[config.mk]
export PLATFORM = asap7
export DESIGN_NAME = issue_buff_ooo
export DESIGN_NICKNAME = d
export VERILOG_FILES = /design/src/rtl/issue_buff_ooo.sv
export SDC_FILE = /design/constraint.sdc
export NUM_CORES = 1
export LEC_CHECK = 0
export BUFFER_PORTS_ARGS = -buffer_cell BUFx2_ASAP7_75t_R
export CAP_MARGIN = 0
export CORE_ASPECT_RATIO = 0.6
export CORE_UTILIZATION = 50
export CORNER = TC
export CTS_BUF_LIST = BUFx4_ASAP7_75t_R BUFx8_ASAP7_75t_R BUFx16f_ASAP7_75t_R
export DETAILED_ROUTE_END_ITERATION = 10
export PLACE_DENSITY = 0.78
export SLEW_MARGIN = 20
export SYNTH_ARGS = -nofsm -noshare
export SYNTH_HDL_FRONTEND = slang
export SYNTH_SLANG_ARGS = --single-unit
[constraint.sdc]
# times in ps, capacitances in fF
create_clock -name clk -period 770 [get_ports clk]
set_clock_uncertainty 15 [all_clocks]
set_input_delay 154 -clock clk [delete_from_list [all_inputs] [get_ports clk]]
set_output_delay 154 -clock clk [all_outputs]
set_load 1 [all_outputs]
[src/rtl/issue_buff_ooo.sv]
// issue_buff_ooo: age-ordered collapsing issue queue that offers the oldest entry
// whose source tags are all marked done; IN_ORDER=1 restricts issue to the head.
module issue_buff_ooo #(
    parameter int DATA_WIDTH = 47,
    parameter int ELEMENTS   = 4,
    parameter int NUM_DEPS   = 2,
    parameter int NUM_TAGS   = 30,
    parameter int TAG_BITS   = 5,
    parameter int IN_ORDER   = 0
) (
    input  logic                         clk,
    input  logic                         rst,
    input  logic                         flush,
    input  logic [DATA_WIDTH-1:0]        din,
    input  logic [NUM_DEPS*TAG_BITS-1:0] din_deps,
    input  logic [NUM_DEPS-1:0]          din_dep_valid,
    input  logic                         din_valid,
    output logic                         din_ready,
    output logic [DATA_WIDTH-1:0]        dout,
    output logic                         dout_valid,
    input  logic                         dout_ready,
    input  logic [NUM_TAGS-1:0]          done_flags,
    output logic [$clog2(ELEMENTS+1)-1:0] occupancy
);
    localparam int CW = $clog2(ELEMENTS + 1);
    localparam int SW = $clog2(ELEMENTS);
    localparam int TW = 2 ** TAG_BITS;

    logic [DATA_WIDTH-1:0]        r_data [ELEMENTS];
    logic [NUM_DEPS*TAG_BITS-1:0] r_tags [ELEMENTS];
    logic [NUM_DEPS-1:0]          r_dv   [ELEMENTS];
    logic [CW-1:0]                r_count;
    logic [TW-1:0]                w_done;
    logic [ELEMENTS-1:0]          w_cand;
    logic [SW-1:0]                w_sel;
    logic [CW-1:0]                w_wr;
    logic                         w_found;
    logic                         w_issue;
    logic                         w_enq;

    // zero-padding makes tags >= NUM_TAGS permanently unsatisfied
    assign w_done = TW'(done_flags);

    always_comb begin
        w_cand = '0;
        for (int s = 0; s < ELEMENTS; s++) begin
            w_cand[s] = (CW'(s) < r_count) && (IN_ORDER == 0 || s == 0);
            for (int d = 0; d < NUM_DEPS; d++)
                if (r_dv[s][d] && !w_done[r_tags[s][d*TAG_BITS +: TAG_BITS]]) w_cand[s] = 1'b0;
        end
    end

    always_comb begin
        w_found = 1'b0;
        w_sel   = '0;
        for (int s = ELEMENTS - 1; s >= 0; s--)
            if (w_cand[s]) begin
                w_found = 1'b1;
                w_sel   = SW'(s);
            end
    end

    assign dout_valid = w_found;
    assign dout       = r_data[w_sel];
    assign din_ready  = r_count != CW'(ELEMENTS);
    assign occupancy  = r_count;
    assign w_issue    = w_found & dout_ready;
    assign w_enq      = din_valid & din_ready;
    assign w_wr       = r_count - CW'(w_issue);

    always_ff @(posedge clk) begin
        if (rst || flush) r_count <= '0;
        else              r_count <= r_count + CW'(w_enq) - CW'(w_issue);
    end

    // collapse above the issued slot, then the new entry lands at the youngest position
    always_ff @(posedge clk) begin
        for (int s = 0; s < ELEMENTS - 1; s++)
            if (w_issue && SW'(s) >= w_sel) begin
                r_data[s] <= r_data[s+1];
                r_tags[s] <= r_tags[s+1];
                r_dv[s]   <= r_dv[s+1];
            end
        if (w_enq) begin
            r_data[SW'(w_wr)] <= din;
            r_tags[SW'(w_wr)] <= din_deps;
            r_dv[SW'(w_wr)]   <= din_dep_valid;
        end
    end
endmodule

==> out/metrics.cfg, run 1 <==
[power_and_ir_drop]
p_switching_uw = 878
swShare_pct = 37.9
combPwrFrac_pct = 54.2
power.share.clock_pct = 11.7
power_frac_seq_pct = 34.1
p_leak_uw = 0.229
p_int_uw = 1440
peakVddDrop_mv = 3.70
powerDensity_nw_per_um2 = 9160

[setup_path]
arrival_ps = 604
critPathKind = in2out
end_kind = output pin
cp_max_fo = 28
cp-start-kind = input pin
cp.required_ps = 601

[final_layout]
diodes = 0
nNetsFinal = 2160
area_growth_pct = 5.25
nFillCells = 2443
fin_cells = 2228
drive_above_1_share_pct = 36.9
multi_input_area_sq_um = 147
ff_latch_area_sq_um = 69.8
postLayoutCoreUtil_pct = 53.5

[clock_tree]
clk_latency_ps = 85
hold_buffers = 0
cts_max_level = 1
clockRootBuffer = BUFx8
cts_buffer_depth = 3
cts_tree = built
cts_buffers = 14
cts.clk_slew.worst_paths_ps = 23
clock-sinks = 239

[floorplanning]
initial_core_util_pct = 50.8
core_area_sq_um = 473
pin_count = 146
dieArea_sq_um = 575
die_w_um = 30.3
dieHeight_um = 19.0
rows = 62

[drt]
viasPerCell = 8.94
wire_per_inst_um = 2.94
vias = 19900
initialDrtViolationCount = 485
ant_nets = 0
drt-total-wl_mm = 6.56
drc = 0
dr.pass1.iters = 4

[synthesis]
synth_common_cells = 239 x DFFHQNx1, 218 x NAND2x1, 202 x OA21x2
async_flop_share_pct = 0
ys_top_cells_by_area = DFFHQNx1 29%, OA21x2 8.6%, NAND2x1 7.9%
synth_top_area_share_pct = 29.0
synth.most_common_cell = DFFHQNx1
yosysUniqueCellTypes = 38
ys_seq_elements = 239
ys_seq_area_share_pct = 29.0
syn_area_per_cell_sq_um = 0.118
synth_area_sq_um = 240
syn-num-nets = 2134
syn_inst = 2039
synthFlopType = DFFHQNx1
ys_warn_count = 1
synth_top_area_cell = DFFHQNx1

[worst_hold_path]
hold_class = reg2reg

[timing]
fmax_ghz = 1.29
fin_crit_sh_pct = 100
whs_ps = 41.0
setup_viol_count_final = 7
tightest_slew_ps = 185
rsz0062_at_grt = yes
final_hold_viol_count = 0
relSlewSlack_pct = 42.3
fin_crit_ps = 773
worst_slack_ps = -3.34
slew_viol_final = 0

[grt]
grt_max_degree = 103
grt_usage_pct = 13.1
overflow = 0
grt_pass1_vias = 17500
grt_pass1_wl_mm = 9.72

[placed_design]
gp_congestion = 0.651
dp_hpwl_mm = 4.29
place_inst = 2197
port_buffers = 145

[run_status]
violations = negative setup slack
status = complete, but fails checks

[run]
max_cap_violations = 0

-- per-layer routing --
layer	track usage (%)	up-vias	wire length, um
M7	0	-	0
M6	0	0	8
M5	2.32	6	195
M4	5.86	199	1100
M3	24.2	1797	2900
M2	31.9	10800	2350
M1	-	7152	-
-- area by class of cell --
type                    count  share of cell area, %
inverters                 175                   3.05
flip-flops and latches    239                   27.6
repair buffers            207                   7.31
clock inverters             3                 0.0865
well taps                 156                   1.80
clock buffers              20                   2.02
multi-input cells        1428                   58.2
-- cell usage in the layout, fill, tap and decap left out, types with 4 or more instances in the layout --
| master | Yosys | layout |
|---|---|---|
| OR2x2 | 7 | 7 |
| NOR2x1 | 17 | 17 |
| AND3x1 | 62 | 62 |
| AND2x2 | 147 | 147 |
| BUFx16f | 0 | 13 |
| DFFHQNx2 | 0 | 5 |
| DFFHQNx1 | 239 | 234 |
| BUFx2 | 150 | 145 |
| OR4x1 | 66 | 66 |
| BUFx6f | 14 | 21 |
| BUFx3 | 29 | 35 |
| AO21x1 | 200 | 197 |
| AND4x1 | 9 | 9 |
| AOI211x1 | 56 | 56 |
| AOI21x1 | 111 | 111 |
| NAND2x1 | 218 | 218 |
| AO32x1 | 7 | 5 |
| INVx1 | 174 | 170 |
| OAI21x1 | 118 | 118 |
| OA21x2 | 202 | 202 |
| INVx2 | 1 | 5 |
| OA211x2 | 147 | 147 |
| BUFx8 | 0 | 6 |
| OA221x2 | 4 | 4 |
| OR3x1 | 34 | 33 |
| AO21x2 | 2 | 5 |
-- path summary, 6_finish.rpt --
check / startpoint / slack, ps / cells past startpoint / endpoint
setup / recovery: done_flags[17] / -3 / 13 / dout[29]
hold / removal: r_data[3][1]$_DFFE_PP_ / 41 / 1 / r_data[3][1]$_DFFE_PP_
setup reg to reg: r_tags[3][6]$_DFFE_PP_ / 132 / 16 / occupancy[2]$_SDFF_PP0_
hold reg to reg: r_data[3][1]$_DFFE_PP_ / 41 / 1 / r_data[3][1]$_DFFE_PP_
-- repair_timing --
| item | CTS | global route |
|---|---|---|
| resized for setup | 2 | 9 |
| pin swaps | 0 | 14 |
| gates cloned | 0 | 1 |
| setup buffers | 0 | 7 |
| endpoints found under the setup margin | 47 | 46 |
-- power groups by stage --
| stage | Clock, uW | Combinational (uW) | Sequential, uW |
|---|---|---|---|
| final | 271 | 1260 | 791 |
| after global routing | 282 | 1300 | 798 |
| after CTS | 271 | 1220 | 793 |
| after detailed placement | 0 | 1220 | 806 |
| after global placement | 0 | 1200 | 804 |
| after floorplan | 0 | 1070 | 768 |
-- metrics by stage --
stage               TNS (ps)  setup slack, ps  cell area (sq um)  total power, uW
finish                 -12.9            -3.34                253             2320
global route           -1.52           -0.995                253             2380
CTS                        0             13.7                252             2290
detailed placement         0             14.3                246             2020
global placement           0             20.5                246             2010
floorplan                  0             51.9                240             1840
-- flip-flops by register name, indices dropped and copies added (netlist names) --
| register | flops |
|---|---|
| r_data | 188 |
| r_tags | 40 |
| r_dv | 8 |
| occupancy | 3 |
-- critical path: stages --
cell      delay (ps)
BUFx2             13
INVx1             31
OA211x2           47
OA21x2            24
OR4x1             38
AO32x1            39
AO221x1           43
AO21x2            36
NOR2x2            30
BUFx24            38
AOI211x1          34
AO21x1            28
BUFx2             20
-- kinds of logic (layout without fill, tap and decap cells) --
group           Yosys count  count (layout)  synth area share (%)
compound gates          855             855                  39.5
simple gates            570             570                  21.4
buf+inv                 372             405                  9.84
flops                   239             239                  29.0
xor+xnor                  2               2                 0.133
fa+ha+maj                 1               1                0.0849
Note: power is estimated with default switching activity, not from simulation.
==> inputs of run 2 (changes only) <==
--- a/config.mk
+++ b/config.mk
@@ -13,6 +13,7 @@
 export CTS_BUF_LIST = BUFx4_ASAP7_75t_R BUFx8_ASAP7_75t_R BUFx16f_ASAP7_75t_R
 export DETAILED_ROUTE_END_ITERATION = 10
 export PLACE_DENSITY = 0.78
+export REMOVE_ABC_BUFFERS = 1
 export SLEW_MARGIN = 20
 export SYNTH_ARGS = -nofsm -noshare
 export SYNTH_HDL_FRONTEND = slang
==> out/metrics.cfg, run 2 (same netlist as run 1, synthesis figures left out) <==
[floorplanning]
dieArea_sq_um = 575
initial_core_util_pct = 50.8
dieHeight_um = 19.0
die_w_um = 30.3
rows = 62
pin_count = 146
core_area_sq_um = 473

[timing]
whs_ps = 41.0
final_hold_viol_count = 0
rsz0062_at_grt = no
slew_viol_final = 0
fin_crit_sh_pct = 99.6
setup_tns_ps = 0
relSlewSlack_pct = 28.4
fin_crit_ps = 767
fmax_ghz = 1.30
setup_viol_count_final = 0
tightest_slew_ps = 229

[final_layout]
nFillCells = 2404
largest_reg_flops = 188
area_growth_pct = 5.29
diodes = 0
regMostFlops = r_data
fin_cells = 2233
top_regs = r_data (188), r_tags (40), r_dv (8)
postLayoutCoreUtil_pct = 53.5
final_cell_area_sq_um = 253
nNetsFinal = 2164
drive_above_1_share_pct = 37.0
mostFrequentLayoutCell = DFFHQNx1
layout_common_cells = 234 x DFFHQNx1, 218 x NAND2x1, 202 x OA21x2

[placed_design]
port_buffers = 145
dp_hpwl_mm = 4.38
place_inst = 2198
gp_congestion = 0.654
placed_area_sq_um = 246

[setup_path]
slowest_delay_ps = 48
critPathKind = in2out
cp-start-kind = input pin
rr_worst_depth = 17
crit_chain = BUFx2 > INVx1 > OA211x2 > OA21x2 > OR3x1 > AO32x1 > AO221x1 > AO21x2 > NOR2x2 > BUFx6f > AOI211x1 > AO21x1 > BUFx2
arrival_ps = 598
cp_max_fo = 32
crit_buf_inv = 4
cp.required_ps = 601
end_kind = output pin
cpMostUsedCell = BUFx2
path_delay_family = compound AO/OA/AOI/OAI gates
cp.depth = 13
cp_slowest_cell = OA211x2

[power_and_ir_drop]
p_switching_uw = 878
swShare_pct = 37.9
p_int_uw = 1440
power_frac_seq_pct = 34.6
p_leak_uw = 0.229
power.share.clock_pct = 12.1
peakVddDrop_mv = 3.15
powerDensity_nw_per_um2 = 9150
combPwrFrac_pct = 53.3

[clock_tree]
clk_latency_ps = 85
cts_buffers = 14
cts.clk_slew.worst_paths_ps = 17
cts_buffer_depth = 3
cts_max_level = 1
clockRootBuffer = BUFx8
cts_tree = built
clock-sinks = 239
hold_buffers = 0

[drt]
initialDrtViolationCount = 477
drt-total-wl_mm = 6.53
viasPerCell = 8.90
vias = 19900
wire_per_inst_um = 2.92
ant_nets = 0
dr.pass1.iters = 4
drc = 0

[grt]
grt_pass1_vias = 17600
grt_pass1_wl_mm = 9.75
grt_usage_pct = 13.2
grt_max_degree = 103
overflow = 0

[worst_hold_path]
hold_class = reg2reg
hold_depth = 1

[run]
max_cap_violations = 0

[run_status]
status = finished, final reports clean

-- run 2: cell types whose count changed in the layout (fill, tap and decap cells not counted), moves of 2 or more --
cell	change
BUFx3	+4
BUFx8	-3
INVx2	+2
INVx3	-2
-- run 2: final cells by class --
cell class	count	area, sq um	area share [%]
tap	156	4.55	1.80
clock buffer	19	5.22	2.06
sequential	239	69.8	27.6
multi-input combinational	1428	147	58.1
inverter	175	7.71	3.05
clock inverter	5	0.350	0.138
timing repair buffer	211	18.4	7.25
-- run 2: path summary, 6_finish.rpt --
check / startpoint / end / slack (ps)
worst min-delay path: r_data[3][28]$_DFFE_PP_ / r_data[3][28]$_DFFE_PP_ / 41
worst max register to register: r_tags[3][0]$_DFFE_PP_ / occupancy[2]$_SDFF_PP0_ / 144
worst max-delay path: done_flags[27] / dout[32] / 3
worst min register to register: r_data[3][28]$_DFFE_PP_ / r_data[3][28]$_DFFE_PP_ / 41
-- run 2: what timing repair did --
| item | in CTS | in global routing |
|---|---|---|
| endpoints found under the setup margin | 47 | 47 |
| gates resized for setup | 5 | 9 |
| hold endpoints to repair | 0 | 0 |
| pin swaps | 0 | 8 |
| setup buffers | 0 | 11 |
-- run 2: per-stage QoR --
stage          setup slack, ps  power [uW]
2_1_floorplan             -475        1780
3_3_place_gp              20.8        2000
3_5_place_dp              13.5        2020
4_1_cts                   4.48        2290
5_1_grt                   2.40        2380
6_report                  3.38        2320
-- run 2: worst register-to-register path, delay by kind of cell (launching register included) --
family	cells	stage delay [ps]
xor+xnor	2	70
buf+inv	3	101
flops	1	50
fa+ha+maj	1	24
simple gates	5	140
compound gates	6	212
-- run 2: metal layers --
metal	wire length [um]	GRT usage, %	vias to the layer above
M7	0	0	-
M6	22	0.255	0
M5	173	2.13	10
M4	1090	4.73	191
M3	2810	24.0	1842
M2	2430	33.5	10700
M1	-	-	7161
-- run 2: power by group through the flow --
stage          combinational [uW]  clock (uW)  sequential, uW
2_1_floorplan                 965           0             811
3_3_place_gp                 1190           0             813
3_5_place_dp                 1200           0             816
4_1_cts                      1210         281             803
5_1_grt                      1280         291             809
6_report                     1240         279             802
==> inputs of run 3 (changes only) <==
--- a/config.mk
+++ b/config.mk
@@ -5,6 +5,7 @@
 export SDC_FILE = /design/constraint.sdc
 export NUM_CORES = 1
 export LEC_CHECK = 0
+export ABC_AREA = 1
 export BUFFER_PORTS_ARGS = -buffer_cell BUFx2_ASAP7_75t_R
 export CAP_MARGIN = 0
 export CORE_ASPECT_RATIO = 0.6
==> out/metrics.cfg, run 3 <==
[timing]
rsz0062_at_grt = no
fin_crit_sh_pct = 98.3
slew_viol_final = 0
final_hold_viol_count = 0
setup_viol_count_final = 0
tightest_slew_ps = 236
fmax_ghz = 1.32
fin_crit_ps = 757
relSlewSlack_pct = 26.3

[clock_tree]
cts_buffers = 15
cts_buffer_depth = 3
clk_latency_ps = 85
cts.clk_slew.worst_paths_ps = 18
clock-sinks = 239
hold_buffers = 0
cts_max_level = 1
clockRootBuffer = BUFx8
cts_tree = built

[setup_path]
cp-start-kind = register
reg2reg_slack_ps = 120
critPathKind = reg2out
arrival_ps = 588
cp.required_ps = 601
cp_max_fo = 26
end_kind = output pin

[final_layout]
area_growth_pct = 4.13
diodes = 0
final_cell_area_sq_um = 308
largest_reg_flops = 188
mostFrequentLayoutCell = NAND2x1
fin_cells = 2874
postLayoutCoreUtil_pct = 52.8
drive_above_1_share_pct = 12.9
regMostFlops = r_data
layout_common_cells = 777 x NAND2x1, 363 x OAI21x1, 313 x INVx1
top_regs = r_data (188), r_tags (40), r_dv (8)
nNetsFinal = 2788

[placed_design]
placed_area_sq_um = 300
port_buffers = 145
place_inst = 2840
dp_hpwl_mm = 4.82
gp_congestion = 0.612

[floorplanning]
core_area_sq_um = 584
dieArea_sq_um = 697
initial_core_util_pct = 50.7
pin_count = 146
dieHeight_um = 20.9
rows = 69
die_w_um = 33.4

[grt]
overflow = 0
grt_use_m4_pct = 3.30
top_usage_layer = M2
grtUsagem3_pct = 24.7
grt_pass1_wl_mm = 11.2
use_m2_pct = 31.2
grt_pass1_vias = 20800
grt_max_degree = 119
grt_usage_pct = 12.5

[synthesis]
synth_area_sq_um = 296
ys_warn_count = 1
ys_seq_area_share_pct = 23.5
ys_seq_elements = 239
syn_area_per_cell_sq_um = 0.110
synth_common_cells = 777 x NAND2x1, 363 x OAI21x1, 321 x INVx1
ys_top_cells_by_area = DFFHQNx1 24%, NAND2x1 23%, OAI21x1 14%
async_flop_share_pct = 0
synth.most_common_cell = NAND2x1
synth_top_area_cell = DFFHQNx1
synth_top_area_share_pct = 23.5
yosysUniqueCellTypes = 27
syn_inst = 2692
synthFlopType = DFFHQNx1

[power_and_ir_drop]
peakVddDrop_mv = 4.36
powerDensity_nw_per_um2 = 10200
p_leak_uw = 0.247

[run_status]
status = finished, final reports clean

[drt]
drc = 0
dr.pass1.iters = 4
wire_per_inst_um = 2.57
ant_nets = 0
viasPerCell = 7.98
drt-total-wl_mm = 7.38
vias = 22900
initialDrtViolationCount = 480

[worst_hold_path]
hold_class = reg2reg

[run]
max_cap_violations = 0

==> run 3: changes by cell type in the layout (fill, tap and decap cells not counted), moves of 33 or more <==
cell | before | now
AOI21x1 | 111 | 71
OAI21x1 | 118 | 363
AO21x1 | 197 | 290
OR4x1 | 66 | 0
OA21x2 | 202 | 30
NAND2x1 | 218 | 777
AND3x1 | 62 | 2
AND2x2 | 147 | 62
INVx1 | 171 | 313
OA211x2 | 147 | 0
OR3x1 | 33 | 0
NAND3x1 | 0 | 178
AOI211x1 | 56 | 12
NOR2x1 | 17 | 107
==> run 3: final timing paths <==
check | start | to | cells after the start
worst max register to register | r_tags[0][6]$_DFFE_PP_ | r_data[1][22]$_DFFE_PP_ | 19
worst min register to register | r_data[3][12]$_DFFE_PP_ | r_data[3][12]$_DFFE_PP_ | 2
worst min-delay path | r_data[3][12]$_DFFE_PP_ | r_data[3][12]$_DFFE_PP_ | 2
worst max-delay path | r_tags[2][5]$_DFFE_PP_ | dout[13] | 18
==> run 3: stage by stage <==
step	worst slack, ps	hold slack, ps	power, uW	TNS, ps
after floorplan	-2623	47.1	2620	-686968
after global placement	27.1	48.1	2800	0
after detailed placement	25.7	48.5	2830	0
after CTS	4.34	48.7	3120	0
after global routing	0.986	50.1	3260	0
final	13.4	48.4	3150	0
==> run 3: kinds of logic after synthesis <==
kind of cell	after synthesis	synth area share (%)
simple gates	1129	37.8
fa+ha+maj	1	0.0689
compound gates	770	27.6
xor+xnor	2	0.108
flops	239	23.5
buf+inv	551	11.0
==> run 3: report_power, final <==
group / internal (uW) / switching (uW) / leakage, uW
combinational: 750 / 1250 / 0.183
clock: 154 / 141 / 0.00911
sequential: 746 / 112 / 0.0550
total: 1650 / 1500 / 0.247
==> run 3: critical path, stage by stage, from the launching register on <==
cell      delay (ps)
DFFHQNx1          58
BUFx3             45
AND2x2            36
AO21x1            23
AOI21x1           14
NOR2x1            15
OAI21x1           15
NAND2x1           12
NOR2x1            20
NOR2x1            22
INVx1             15
AOI21x1           12
NOR2x1            23
INVx3             29
BUFx3             40
AO21x1            36
AO21x1            23
AND2x2            21
BUFx2             18
==> run 3: area by class of cell <==
class / count / area [sq um]
Clock buffer: 20 / 5.54
Clock inverter: 5 / 0.612
Fill cell: 3061 / 276
Inverter: 330 / 14.8
Multi-Input combinational cell: 1902 / 194
Sequential cell: 239 / 69.8
Tap cell: 173 / 5.04
Timing Repair Buffer: 205 / 18.6
==> run 3: routing by layer <==
| layer | up-vias | wire, um |
|---|---|---|
| M7 | - | 0 |
| M3 | 1803 | 3430 |
| M2 | 12500 | 2780 |
| M5 | 6 | 147 |
| M1 | 8498 | - |
| M6 | 0 | 7 |
| M4 | 160 | 1020 |
==> run 3: repair_timing <==
item | 4_1_cts | 5_1_grt
setup buffers | 0 | 6
resized for setup | 1 | 8
setup endpoints to repair | 13 | 21
